--- src/rtl/bump_turn_ctrl_pkg.sv ---
// Shared encodings for the bump/turn maneuver controller: drive commands,
// FSM states and the maneuver timer width.
package bump_turn_ctrl_pkg;

  localparam int TIMER_W = 11;

  typedef enum logic [1:0] {
    CMD_STOP = 2'b00,
    CMD_FWD  = 2'b01,
    CMD_REV  = 2'b10,
    CMD_TURN = 2'b11
  } drive_cmd_e;

  typedef enum logic [1:0] {
    ST_IDLE   = 2'b00,
    ST_FWD    = 2'b01,
    ST_BACKUP = 2'b10,
    ST_TURN   = 2'b11
  } state_e;

  function automatic drive_cmd_e state_cmd(input state_e s);
    drive_cmd_e c;
    case (s)
      ST_FWD:    c = CMD_FWD;
      ST_BACKUP: c = CMD_REV;
      ST_TURN:   c = CMD_TURN;
      default:   c = CMD_STOP;
    endcase
    return c;
  endfunction

endpackage

--- src/rtl/bump_turn_ctrl_maneuver_timer.sv ---
// Loadable down counter timing the BACKUP and TURN phases.
// Priority: clear over load over decrement; decrement saturates at zero.
module maneuver_timer
  import bump_turn_ctrl_pkg::*;
(
  input  logic               clk,
  input  logic               rst,
  input  logic               clear,
  input  logic               load,
  input  logic               dec,
  input  logic [TIMER_W-1:0] load_val,
  output logic               zero
);

  logic [TIMER_W-1:0] count;

  always_ff @(posedge clk or posedge rst) begin
    if (rst) begin
      count <= '0;
    end else if (clear) begin
      count <= '0;
    end else if (load) begin
      count <= load_val;
    end else if (dec && (count != '0)) begin
      count <= count - 1'b1;
    end
  end

  assign zero = (count == '0);

endmodule

--- src/rtl/bump_turn_ctrl.sv ---
// Bumper maneuver controller: reverse for BACKUP_CYCLES, spin for a random
// length/direction taken from the LFSR word, then resume forward drive.
// Build option BUMP_DEBOUNCE_EN: bump must be high for 3 samples after a low.
module bump_turn_ctrl
  import bump_turn_ctrl_pkg::*;
#(
  parameter int BACKUP_CYCLES = 64,
  parameter int TURN_MIN      = 16
) (
  input  logic       clk,
  input  logic       rst,
  input  logic       enable,
  input  logic       bump,
  input  logic [9:0] random_number,
  output logic [1:0] drive_cmd,
  output logic       turn_dir,
  output logic       busy,
  output logic       maneuver_done,
  output state_e     state_dbg
);

  localparam logic [TIMER_W-1:0] BACKUP_LOAD = TIMER_W'(BACKUP_CYCLES - 1);
  localparam logic [TIMER_W-1:0] TURN_BASE   = TIMER_W'(TURN_MIN - 1);

  state_e             state, state_nxt;
  logic               bump_edge;
  logic [9:0]         snap;
  logic               snap_load;
  logic               dir_load;
  logic               done_nxt;
  logic               tmr_clear, tmr_load, tmr_dec, tmr_zero;
  logic [TIMER_W-1:0] tmr_load_val;

`ifdef BUMP_DEBOUNCE_EN
  logic [2:0] bump_hist;

  always_ff @(posedge clk or posedge rst) begin
    if (rst) begin
      bump_hist <= '0;
    end else begin
      bump_hist <= {bump_hist[1:0], bump};
    end
  end

  // Third consecutive high sample, with a low sample just before the run.
  assign bump_edge = bump & bump_hist[0] & bump_hist[1] & ~bump_hist[2];
`else
  logic bump_q;

  always_ff @(posedge clk or posedge rst) begin
    if (rst) begin
      bump_q <= 1'b0;
    end else begin
      bump_q <= bump;
    end
  end

  assign bump_edge = bump & ~bump_q;
`endif

  maneuver_timer u_timer (
    .clk      (clk),
    .rst      (rst),
    .clear    (tmr_clear),
    .load     (tmr_load),
    .dec      (tmr_dec),
    .load_val (tmr_load_val),
    .zero     (tmr_zero)
  );

  always_comb begin
    state_nxt    = state;
    tmr_clear    = 1'b0;
    tmr_load     = 1'b0;
    tmr_dec      = 1'b0;
    tmr_load_val = BACKUP_LOAD;
    snap_load    = 1'b0;
    dir_load     = 1'b0;
    done_nxt     = 1'b0;
    // Dropping enable wins over any bump edge or timer expiry this cycle.
    if (!enable) begin
      state_nxt = ST_IDLE;
      tmr_clear = 1'b1;
    end else begin
      case (state)
        ST_IDLE: state_nxt = ST_FWD;
        ST_FWD: begin
          if (bump_edge) begin
            state_nxt = ST_BACKUP;
            tmr_load  = 1'b1;
            snap_load = 1'b1;
          end
        end
        ST_BACKUP: begin
          if (tmr_zero) begin
            state_nxt    = ST_TURN;
            tmr_load     = 1'b1;
            tmr_load_val = TURN_BASE + TIMER_W'(snap[9:1]);
            dir_load     = 1'b1;
          end else begin
            tmr_dec = 1'b1;
          end
        end
        ST_TURN: begin
          if (bump_edge) begin
            state_nxt = ST_BACKUP;
            tmr_load  = 1'b1;
            snap_load = 1'b1;
          end else if (tmr_zero) begin
            state_nxt = ST_FWD;
            done_nxt  = 1'b1;
          end else begin
            tmr_dec = 1'b1;
          end
        end
        default: state_nxt = ST_IDLE;
      endcase
    end
  end

  always_ff @(posedge clk or posedge rst) begin
    if (rst) begin
      state         <= ST_IDLE;
      drive_cmd     <= CMD_STOP;
      turn_dir      <= 1'b0;
      maneuver_done <= 1'b0;
      snap          <= '0;
    end else begin
      state         <= state_nxt;
      drive_cmd     <= state_cmd(state_nxt);
      maneuver_done <= done_nxt;
      if (dir_load) begin
        turn_dir <= snap[0];
      end
      if (snap_load) begin
        snap <= random_number;
      end
    end
  end

  assign busy      = (state == ST_BACKUP) || (state == ST_TURN);
  assign state_dbg = state;

endmodule

--- config.mk ---
export PLATFORM = asap7
export DESIGN_NAME = bump_turn_ctrl
export DESIGN_NICKNAME = d
export VERILOG_FILES = /design/src/rtl/bump_turn_ctrl_pkg.sv /design/src/rtl/bump_turn_ctrl_maneuver_timer.sv /design/src/rtl/bump_turn_ctrl.sv
export SDC_FILE = /design/constraint.sdc
export NUM_CORES = 1
export LEC_CHECK = 0
export BUFFER_PORTS_ARGS = -buffer_cell BUFx2_ASAP7_75t_R
export CORE_ASPECT_RATIO = 1.2
export CORE_MARGIN = 0.5
export CORE_UTILIZATION = 55
export CORNER = BC
export DETAILED_ROUTE_END_ITERATION = 7
export GPL_TIMING_DRIVEN = 1
export PLACE_DENSITY = 0.77
export SLEW_MARGIN = 20
export SYNTH_ARGS = -nofsm -noshare
export SYNTH_HDL_FRONTEND = slang
export SYNTH_HIERARCHICAL = 1
export SYNTH_MINIMUM_KEEP_SIZE = 0
export SYNTH_SLANG_ARGS = --single-unit
--- constraint.sdc ---
# times in ps, capacitances in fF
create_clock -name clk -period 840 [get_ports clk]
set_input_delay 168 -clock clk [delete_from_list [all_inputs] [get_ports clk]]
set_output_delay 168 -clock clk [all_outputs]
set_load 1 [all_outputs]
==> results of run 1 <==
cell usage in the layout, fill, tap and decap left out, drive strengths merged:
master / count
INV: 24
OA21: 13
AO22: 1
DFFASRHQN: 26
AND3: 12
AND5: 6
OR3: 12
AOI21: 4
XOR2: 1
BUF: 23
AO21: 7
XNOR2: 3
TIEHI: 26
AO32: 1
AO221: 5
AND4: 9
NAND3: 6
NAND2: 9
OA211: 6
OR2: 3
OR5: 1
AO31: 1
OAI21: 4
AND2: 6
TIELO: 1
NOR2: 8
OR4: 12
AOI211: 1
final cells by class:
| type | count | area, µm² |
|---|---|---|
| fillers | 284 | 18.1 |
| multi-input cells | 131 | 14.2 |
| flip-flops and latches | 26 | 9.86 |
| well taps | 56 | 1.63 |
| repair buffers | 20 | 1.46 |
| tie cells | 27 | 1.18 |
| inverters | 24 | 1.11 |
| clock buffers | 3 | 0.219 |
critical path: stages (launching register included):
cell	delay, ps
DFFASRHQNx1	61
AND4x1	48
NAND3x2	23
INVx1	23
AND4x1	48
OR2x2	43
INVx1	43
AND5x1	31
AO21x1	15
OA211x2	21
kinds of logic after synthesis:
| kind of cell | Yosys count |
|---|---|
| AO/OA/AOI/OAI | 43 |
| flip-flops | 26 |
| XOR/XNOR | 4 |
| AND/OR/NAND/NOR | 84 |
| buffers and inverters | 42 |
| other | 3 |
layer usage:
metal	vias up	share of wire, %
M1	748	-
M2	1072	36
M3	110	54
M4	15	7.3
M5	0	2.6
M6	0	0
M7	-	0
per-stage QoR:
step | area (µm²) | setup WS [ps] | power, W
after floorplan | 28.1 | 496 | 0.0000974
after global placement | 29.4 | 441 | 0.000101
after detailed placement | 29.4 | 438 | 0.000102
after CTS | 29.7 | 477 | 0.000119
after global routing | 29.7 | 465 | 0.000123
final | 29.7 | 475 | 0.000119
power breakdown:
part / internal (W) / leakage [nW] / switching [W] / total (W)
registers: 0.0000443 / 2.89 / 0.00000860 / 0.0000529
clock network: 0.00000493 / 0.130 / 0.0000133 / 0.0000182
logic: 0.0000231 / 11.7 / 0.0000248 / 0.0000479
state kept, by name, indices dropped and copies added, names as in the netlist:
name and flops:
u_timer/count 11, snap 10, maneuver_done 1, turn_dir 1, state_dbg 2, bump_q 1
worst max-delay path by stage:
stage | slack, ps | depth (start not counted) | end
floorplan | 496 | 9 | u_timer/count[1]
global placement | 441 | 8 | u_timer/count[1]
detailed placement | 438 | 8 | u_timer/count[1]
CTS | 477 | 9 | u_timer/count[9]
global route | 465 | 9 | u_timer/count[9]
finish | 475 | 9 | u_timer/count[9]
==> reports/metrics.cfg, run 1 <==
[drt]
wl_m4_um=34
wl_um=465
m2Wirelength_um=169
detail_route.vias_per_cell=6.78
num_vias=1945
wl_m3_um=249
drt_first_pass_iters=3
drt_iter0_markers=40
wl_per_cell_um=1.62
drc=0
ant_nets=0

[sta]
rsz0062_at_grt=false
drv_slew=0
tns_ps=0
fin_crit_sh_pct=43.4
period_minus_slack_ps=365
worst_pin_slew_ps=108
hold_viol_final=0
setup_viol=0
hold-worst-slack_ps=51.2
slew_headroom_pct=66.1
max_freq_ghz=2.74
skew_ps=3.29

[critical_path]
crit_start=u_timer/count[3]
rr_worst_depth=9
crit_fanout=17
arrival_ps=399
rrSetupSlack_ps=475
cp-end-kind=flop
r2r-end=u_timer/count[9]
cp-start-kind=flop
rr_startpoint=u_timer/count[3]
cp.required_ps=874
path_class=reg2reg

[synthesis]
synth_flop_cell=DFFASRHQNx1
synth_area_leaders=DFFASRHQNx1 36%, OA21x2 4.9%, OR4x1 4.5%
syn-cell-area_um2=27.0
synthAdderAreaFrac_pct=0
synth_xor_xnor_area_share_pct=2.37
yosysMostFrequentCell=DFFASRHQNx1
synthTopCellsByCount=26 x DFFASRHQNx1, 22 x INVx1, 13 x OA21x2, 12 x AND3x1, 12 x OR4x1
synth_comb_area_leader=simple AND/OR/NAND/NOR gates
seq_area_frac_synth_pct=36.5
synth_top_area_share_pct=36.5
yosys_warnings=33
yosys.area.top_type=DFFASRHQNx1
synth_cell_types=38
synth_compound_area_share_pct=18.4
synthCells=202
synthSimpleGateAreaFrac_pct=31.7
async_reset_ff_share_pct=100
ys_seq_elements=26
avgSynthCellArea_um2=0.134

[clock_network]
cts_sinks=26
postCtsSetupBuffers=0
cts-resized-gates=0
hold_buffers=0
path_clk_slew_ps=30
cts_buffers=3
clockBufferDepth=2
htreeDepth=1
clockRootBuffer=BUFx2
cts_tree=done
clk_latency_ps=37

[power]
p_per_area_nw_per_um2=4010
ir_worst_vdd_mv=0.780
leakage_nw=14.8

[floorplanning]
start_util_pct=56.6
chipHeight_um=8.68
rows=28
core_area_um2=47.8
die-area_um2=64.2
ios=21
dieWidth_um=7.40

[grt]
grt_busiest_layer=M2
grtUsagem2_pct=23.2
grt_usage_pct=9.72
grt_use_m4_pct=1.38
grt_pass1_vias=1809
grt_pass1_wl_um=801
m3_usage_pct=20.1
overflow=0
grt_max_degree=22

[place]
hpwl_um=354
routabilityCongestion=0.527
place_inst=284
port_buffers=20

[hold_path]
hold_start=turn_dir
hold_class=reg2reg
whs_endpoint=turn_dir
whs_path_depth=2

[job]
max-cap-violations=0

[cells_and_area]
layout.nets=247
drive_above_1_share_pct=29.0
antenna_cells=0
finish.utilization_pct=62.1
post_layout_nonfiller_instances=287
area_growth_pct=9.71

[outcome]
status=finished, final reports clean

No activity file was read; power rests on OpenSTA's default activity.
==> run 2, diff against run 1 <==
Settings changed: ABC_AREA set to 1, CORE_UTILIZATION 55 to 54, PLACE_DENSITY 0.77 to 0.78.
Clock period 840 ps to 335 ps, I/O delays scaled along.
==> run 2 against run 1 <==
Effect of this change:
- clock skew rose by 0.086 ps
- setup slack worse by 450 ps
- utilization rose by 0.69 points
- highest routed layer unchanged
==> reports/metrics.cfg, run 2 <==
[grt]
grt_max_degree=22  ; unchanged
overflow=0  ; unchanged
grt_pass1_vias=1690  ; -6.6%
grt_usage_pct=8.48  ; -1.2 points
grt_pass1_wl_um=733  ; -8.5%

[floorplanning]
rows=29  ; +3.6%
dieWidth_um=7.59  ; +2.6%
start_util_pct=55.1  ; -1.5 points
die-area_um2=67.7  ; +5.4%
ios=21  ; unchanged
chipHeight_um=8.91  ; +2.7%
core_area_um2=51.2  ; +7.1%

[clock_network]
clockBufferDepth=2  ; unchanged
clockRootBuffer=BUFx2
clk_latency_ps=37  ; about the same
htreeDepth=1  ; unchanged
postCtsSetupBuffers=0  ; unchanged
cts_buffers=3  ; unchanged
cts-resized-gates=0  ; unchanged
cts_tree=done
cts_sinks=26  ; unchanged
path_clk_slew_ps=33  ; +3 ps
hold_buffers=0  ; unchanged

[sta]
period_minus_slack_ps=309  ; -56.0 ps
tns_ps=0  ; unchanged
fin_crit_sh_pct=92.2  ; +49 points
max_freq_ghz=3.24  ; +18%
skew_ps=3.38  ; +0.0861 ps
hold_viol_final=0  ; unchanged
drv_slew=0  ; unchanged
setup_viol=0  ; unchanged
worst_pin_slew_ps=103  ; -5.19 ps
hold-worst-slack_ps=26.0  ; -25.2 ps
rsz0062_at_grt=false
slew_headroom_pct=67.7  ; +1.6 points

[critical_path]
cp.required_ps=359  ; -515 ps
cp-start-kind=flop
crit_fanout=8  ; -9
path_class=reg2reg
crit_start=u_timer/count[4]
rr_startpoint=u_timer/count[4]
cp-end-kind=flop
arrival_ps=333  ; -66 ps

[drt]
ant_nets=0  ; unchanged
drt_first_pass_iters=4  ; +1
wl_um=411  ; -12%
drc=0  ; unchanged
num_vias=1754  ; -9.8%
detail_route.vias_per_cell=5.75  ; -15%
wl_per_cell_um=1.35  ; -17%
drt_iter0_markers=20  ; -50%

[synthesis]
yosysMostFrequentCell=DFFASRHQNx1
ys_seq_elements=26  ; unchanged
synth_flop_cell=DFFASRHQNx1
syn-cell-area_um2=28.2  ; +4.3%
synth_cell_types=28  ; -26%
avgSynthCellArea_um2=0.137  ; +2.2%
yosys_warnings=33  ; unchanged
synthCells=206  ; +2.0%
synthTopCellsByCount=26 x DFFASRHQNx1, 25 x INVx1, 23 x OAI21x1, 22 x NOR2x1, 18 x AOI21x1
yosys.area.top_type=DFFASRHQNx1
seq_area_frac_synth_pct=35.0  ; -1.5 points
async_reset_ff_share_pct=100  ; unchanged
synth_area_leaders=DFFASRHQNx1 35%, OAI21x1 9.5%, AOI21x1 7.4%
synth_top_area_share_pct=35.0  ; -1.5 points

[place]
dpl_cell_area_um2=31.7  ; +7.8%
hpwl_um=340  ; -3.8%
routabilityCongestion=0.531  ; +0.78%
port_buffers=20  ; unchanged
place_inst=301  ; +6.0%

[cells_and_area]
largest_reg_flops=11  ; unchanged
top_register=u_timer/count
seq_area_um2=9.86  ; unchanged
drive_above_1_share_pct=26.7  ; -2.3 points
post_layout_nonfiller_instances=305  ; +6.3%
antenna_cells=0  ; unchanged
mostFrequentLayoutCells=26 x DFFASRHQNx1, 26 x TIEHIx1, 25 x INVx1, 23 x OAI21x1, 23 x BUFx2
multiInputGateArea_um2=15.9  ; +12%
layout.nets=262  ; +6.1%
postLayoutCellArea_um2=32.1  ; +8.3%
fillers=292  ; +2.8%
area_growth_pct=14.0

[hold_path]
hold_start=bump
hold_class=in2reg

[job]
max-cap-violations=0  ; unchanged

[outcome]
status=finished, final reports clean

[power]
p_per_area_nw_per_um2=11600  ; +190%
leakage_nw=16.0  ; +8.3%
report.power.total_w=0.000373  ; +210%
ir_worst_vdd_mv=2.53  ; +220%

==> run 2: cell types whose count changed after synthesis, moves of 9 or more <==
cell / previous run / this run
NAND2x2: 0 / 10
OR4x1: 12 / 3
AOI21x1: 4 / 18
OAI21x1: 4 / 23
NOR2x1: 8 / 22
OR3x1: 10 / 1
AND3x1: 12 / 2
==> run 2: layout make-up <==
type	count	area share [%]
sequential	26	30.7
clock buffer	4	1.23
timing repair buffer	23	5.54
tie	27	3.68
inverter	28	4.04
tap	58	5.27
multi-input combinational	139	49.6
==> run 2: layer usage <==
metal,track usage (%),wire (µm)
M5,2.16,13
M3,18.7,222
M4,1.48,14
M6,0,0
M7,0,0
M2,18.6,160
==> run 2: worst max-delay path, stage by stage (launching register included) <==
cell and delay [ps]:
DFFASRHQNx1 60, NAND2x2 20, NOR3x1 28, NAND3x1 21, INVx1 20, NAND2x1 21, NOR2x2 15, INVx3 8
NAND2x1 20, INVx1 37, NOR2x1 13, AO21x1 19, OAI21x1 9
==> run 2: metrics by stage <==
stage	setup WS [ps]	util [%]
after CTS	26.1	62.8
after detailed placement	32.0	62.0
after floorplan	35.6	-
final	26.3	62.8
after global routing	13.5	62.8
after global placement	34.8	62.0
==> run 2: kinds of logic after synthesis <==
kind of cell	count (synthesis)	share of synthesized area, %
and+or+nand+nor	77	30.6
AOI/OAI and AO/OA	57	23.1
buffers and inverters	38	8.07
DFF	26	35.0
xor gates and xnor gates	5	2.85
other	3	0.466
==> run 2: where the power goes <==
group | leakage [nW] | internal [W] | switching [W]
clock network | 0.283 | 0.0000258 | 0.0000358
logic | 12.8 | 0.0000724 | 0.0000993
registers | 2.92 | 0.000114 | 0.0000255
==> run 2: path summary, 6_finish.rpt <==
path / to / slack, ps / depth (start not counted)
hold / removal: bump_q / 26 / 1
max in group asynchronous: turn_dir / 269 / 2
setup reg to reg: u_timer/count[0] / 26 / 12
hold reg to reg: snap[0] / 42 / 1
setup / recovery: u_timer/count[0] / 26 / 12
min in group asynchronous: u_timer/count[10] / 39 / 2
==> run 3, diff against run 2 <==
Settings changed: BUFFER_PORTS_ARGS -buffer_cell BUFx2_ASAP7_75t_R to -buffer_cell BUFx4_ASAP7_75t_R.
==> run 3 against run 2 <==
Effect of this change:
- clock skew increased by 0.42 ps
- count of clock-buffer cells in the layout did not move
- critical path depth fell by 1
- clock power about the same
- utilization rose by 1.0 points
- global-route usage is 0.21 points higher
- sequential power about the same
- flip-flop and latch count stayed put
- first-iteration DRC count down 40%
- highest routed layer unchanged
==> reports/metrics.cfg, run 3 (same netlist as run 2, synthesis figures left out) <==
[clock_network]
clockBufferDepth=2  ; unchanged
cts-resized-gates=0  ; unchanged
clockRootBuffer=BUFx2
clk_latency_ps=38  ; about the same
postCtsSetupBuffers=0  ; unchanged
cts_tree=done
cts_sinks=26  ; unchanged
path_clk_slew_ps=33  ; about the same
cts_buffers=3  ; unchanged
htreeDepth=1  ; unchanged
hold_buffers=0  ; unchanged

[grt]
grt_usage_pct=8.68  ; +0.21 points
grt_max_degree=22  ; unchanged
grt_pass1_vias=1707  ; +1.0%
grt_pass1_wl_um=750  ; +2.3%
overflow=0  ; unchanged

[power]
combPwrFrac_pct=46.7  ; +0.6 points
ir_worst_vdd_mv=2.92  ; +16%
pwr-share-seq_pct=36.9  ; -0.5 points
swShare_pct=42.7  ; -0.43 points
leakage_nw=16.6  ; +3.5%
power.switching_w=0.000161  ; +0.34%
p_clk_share_pct=16.3  ; -0.2 points
p_per_area_nw_per_um2=11600  ; -0.27%
p_int_w=0.000217  ; +2.1%

[critical_path]
rrSetupSlack_ps=23  ; -3 ps
crit_start=u_timer/count[4]
crit_fanout=11  ; +3
cp-start-kind=flop
path_class=reg2reg
endpoint=u_timer/count[1]
arrival_ps=345  ; +13 ps
rr_worst_depth=11  ; -1
cp-end-kind=flop
r2r-end=u_timer/count[1]
rr_startpoint=u_timer/count[4]
cp.required_ps=368  ; +9 ps

[sta]
hold_viol_final=0  ; unchanged
slew_headroom_pct=68.1  ; +0.35 points
drv_slew=0  ; unchanged
setup_viol=0  ; unchanged
tns_ps=0  ; unchanged
skew_ps=3.80  ; +0.419 ps
hold-worst-slack_ps=30.4  ; +4.40 ps
fin_crit_sh_pct=93.2  ; +1.0 points
worst_pin_slew_ps=102  ; -1.13 ps
max_freq_ghz=3.20  ; -1.1%
rsz0062_at_grt=false
period_minus_slack_ps=312  ; +3.45 ps

[outcome]
status=finished, final reports clean

[drt]
drc=0  ; unchanged
drt_iter0_markers=12  ; -40%
ant_nets=0  ; unchanged
num_vias=1741  ; -0.74%
wl_per_cell_um=1.38  ; +2.7%
drt_first_pass_iters=3  ; -1
detail_route.vias_per_cell=5.71  ; -0.74%
wl_um=422  ; +2.7%

[cells_and_area]
layout.nets=262  ; unchanged
top_register=u_timer/count
fillers=286  ; -2.1%
post_layout_nonfiller_instances=305  ; unchanged
multiInputGateArea_um2=15.9  ; unchanged
postLayoutCellArea_um2=32.6  ; +1.6%
seq_area_um2=9.86  ; unchanged
antenna_cells=0  ; unchanged
mostFrequentLayoutCells=26 x DFFASRHQNx1, 26 x TIEHIx1, 25 x INVx1, 23 x OAI21x1, 22 x NOR2x1
drive_above_1_share_pct=26.7  ; unchanged
largest_reg_flops=11  ; unchanged
area_growth_pct=15.8

[floorplanning]
core_area_um2=51.2  ; unchanged
start_util_pct=55.1  ; unchanged
ios=21  ; unchanged
rows=29  ; unchanged
die-area_um2=67.7  ; unchanged
dieWidth_um=7.59  ; unchanged
chipHeight_um=8.91  ; unchanged

[hold_path]
hold_class=in2reg

[place]
port_buffers=20  ; unchanged
place_inst=301  ; unchanged
hpwl_um=349  ; +2.5%
dpl_cell_area_um2=32.3  ; +1.7%
routabilityCongestion=0.526  ; -0.87%

[job]
max-cap-violations=0  ; unchanged

-- run 3: cell count changes in the layout (fill, tap and decap cells not counted) --
| cell | before | now |
|---|---|---|
| BUFx6f | 1 | 0 |
| BUFx2 | 23 | 3 |
| BUFx4 | 0 | 20 |
| BUFx3 | 2 | 3 |
-- run 3: worst min path at each step --
stage,startpoint,to,slack [ps],cells after the start
after floorplan,snap[0],snap[0],40,1
after global placement,snap[0],snap[0],41,1
after detailed placement,snap[0],snap[0],41,1
after CTS,bump,bump_q,30,1
after global routing,bump,bump_q,28,1
final,bump,bump_q,30,1
-- run 3: cell type report --
class / instances / share of cell area, %
multi-input cells: 139 / 48.8
well taps: 58 / 5.18
flip-flops and latches: 26 / 30.2
inverters: 28 / 3.97
clock buffers: 4 / 1.21
repair buffers: 23 / 7.06
tie cells: 27 / 3.62
-- run 3: per-stage QoR --
| step | total power (W) | worst slack [ps] | util, % |
|---|---|---|---|
| after floorplan | 0.000296 | 35.6 | - |
| after global placement | 0.000318 | 33.9 | 63.0 |
| after detailed placement | 0.000319 | 30.2 | 63.0 |
| after CTS | 0.000379 | 24.8 | 63.8 |
| after global routing | 0.000391 | 8.65 | 63.8 |
| final | 0.000378 | 22.8 | 63.8 |
-- run 3: routing by layer --
| layer | GRT usage (%) | up-vias | wire length, µm |
|---|---|---|---|
| M2 | 18.9 | 975 | 163 |
| M6 | 0 | 0 | 0 |
| M1 | - | 714 | - |
| M4 | 1.36 | 15 | 9 |
| M7 | 0 | - | 0 |
| M5 | 2.03 | 0 | 10 |
| M3 | 19.6 | 37 | 239 |
-- run 3: power by group through the flow --
stage                     Clock (W)  Sequential [W]  Combinational [W]
after floorplan                   0        0.000138           0.000157
after global placement            0        0.000142           0.000176
after CTS                 0.0000622        0.000140           0.000177
final                     0.0000617        0.000140           0.000177
after detailed placement          0        0.000143           0.000176
after global routing      0.0000650        0.000141           0.000185
-- run 3: critical path: stages, from the launching register on --
cell         delay, ps
DFFASRHQNx1         60
NAND2x2             21
NOR3x1              28
NAND3x1             21
INVx1               20
NAND2x1             22
NOR2x2              15
INVx3                8
NAND2x1             20
BUFx3               28
OAI21x1             47
OAI21x1             13
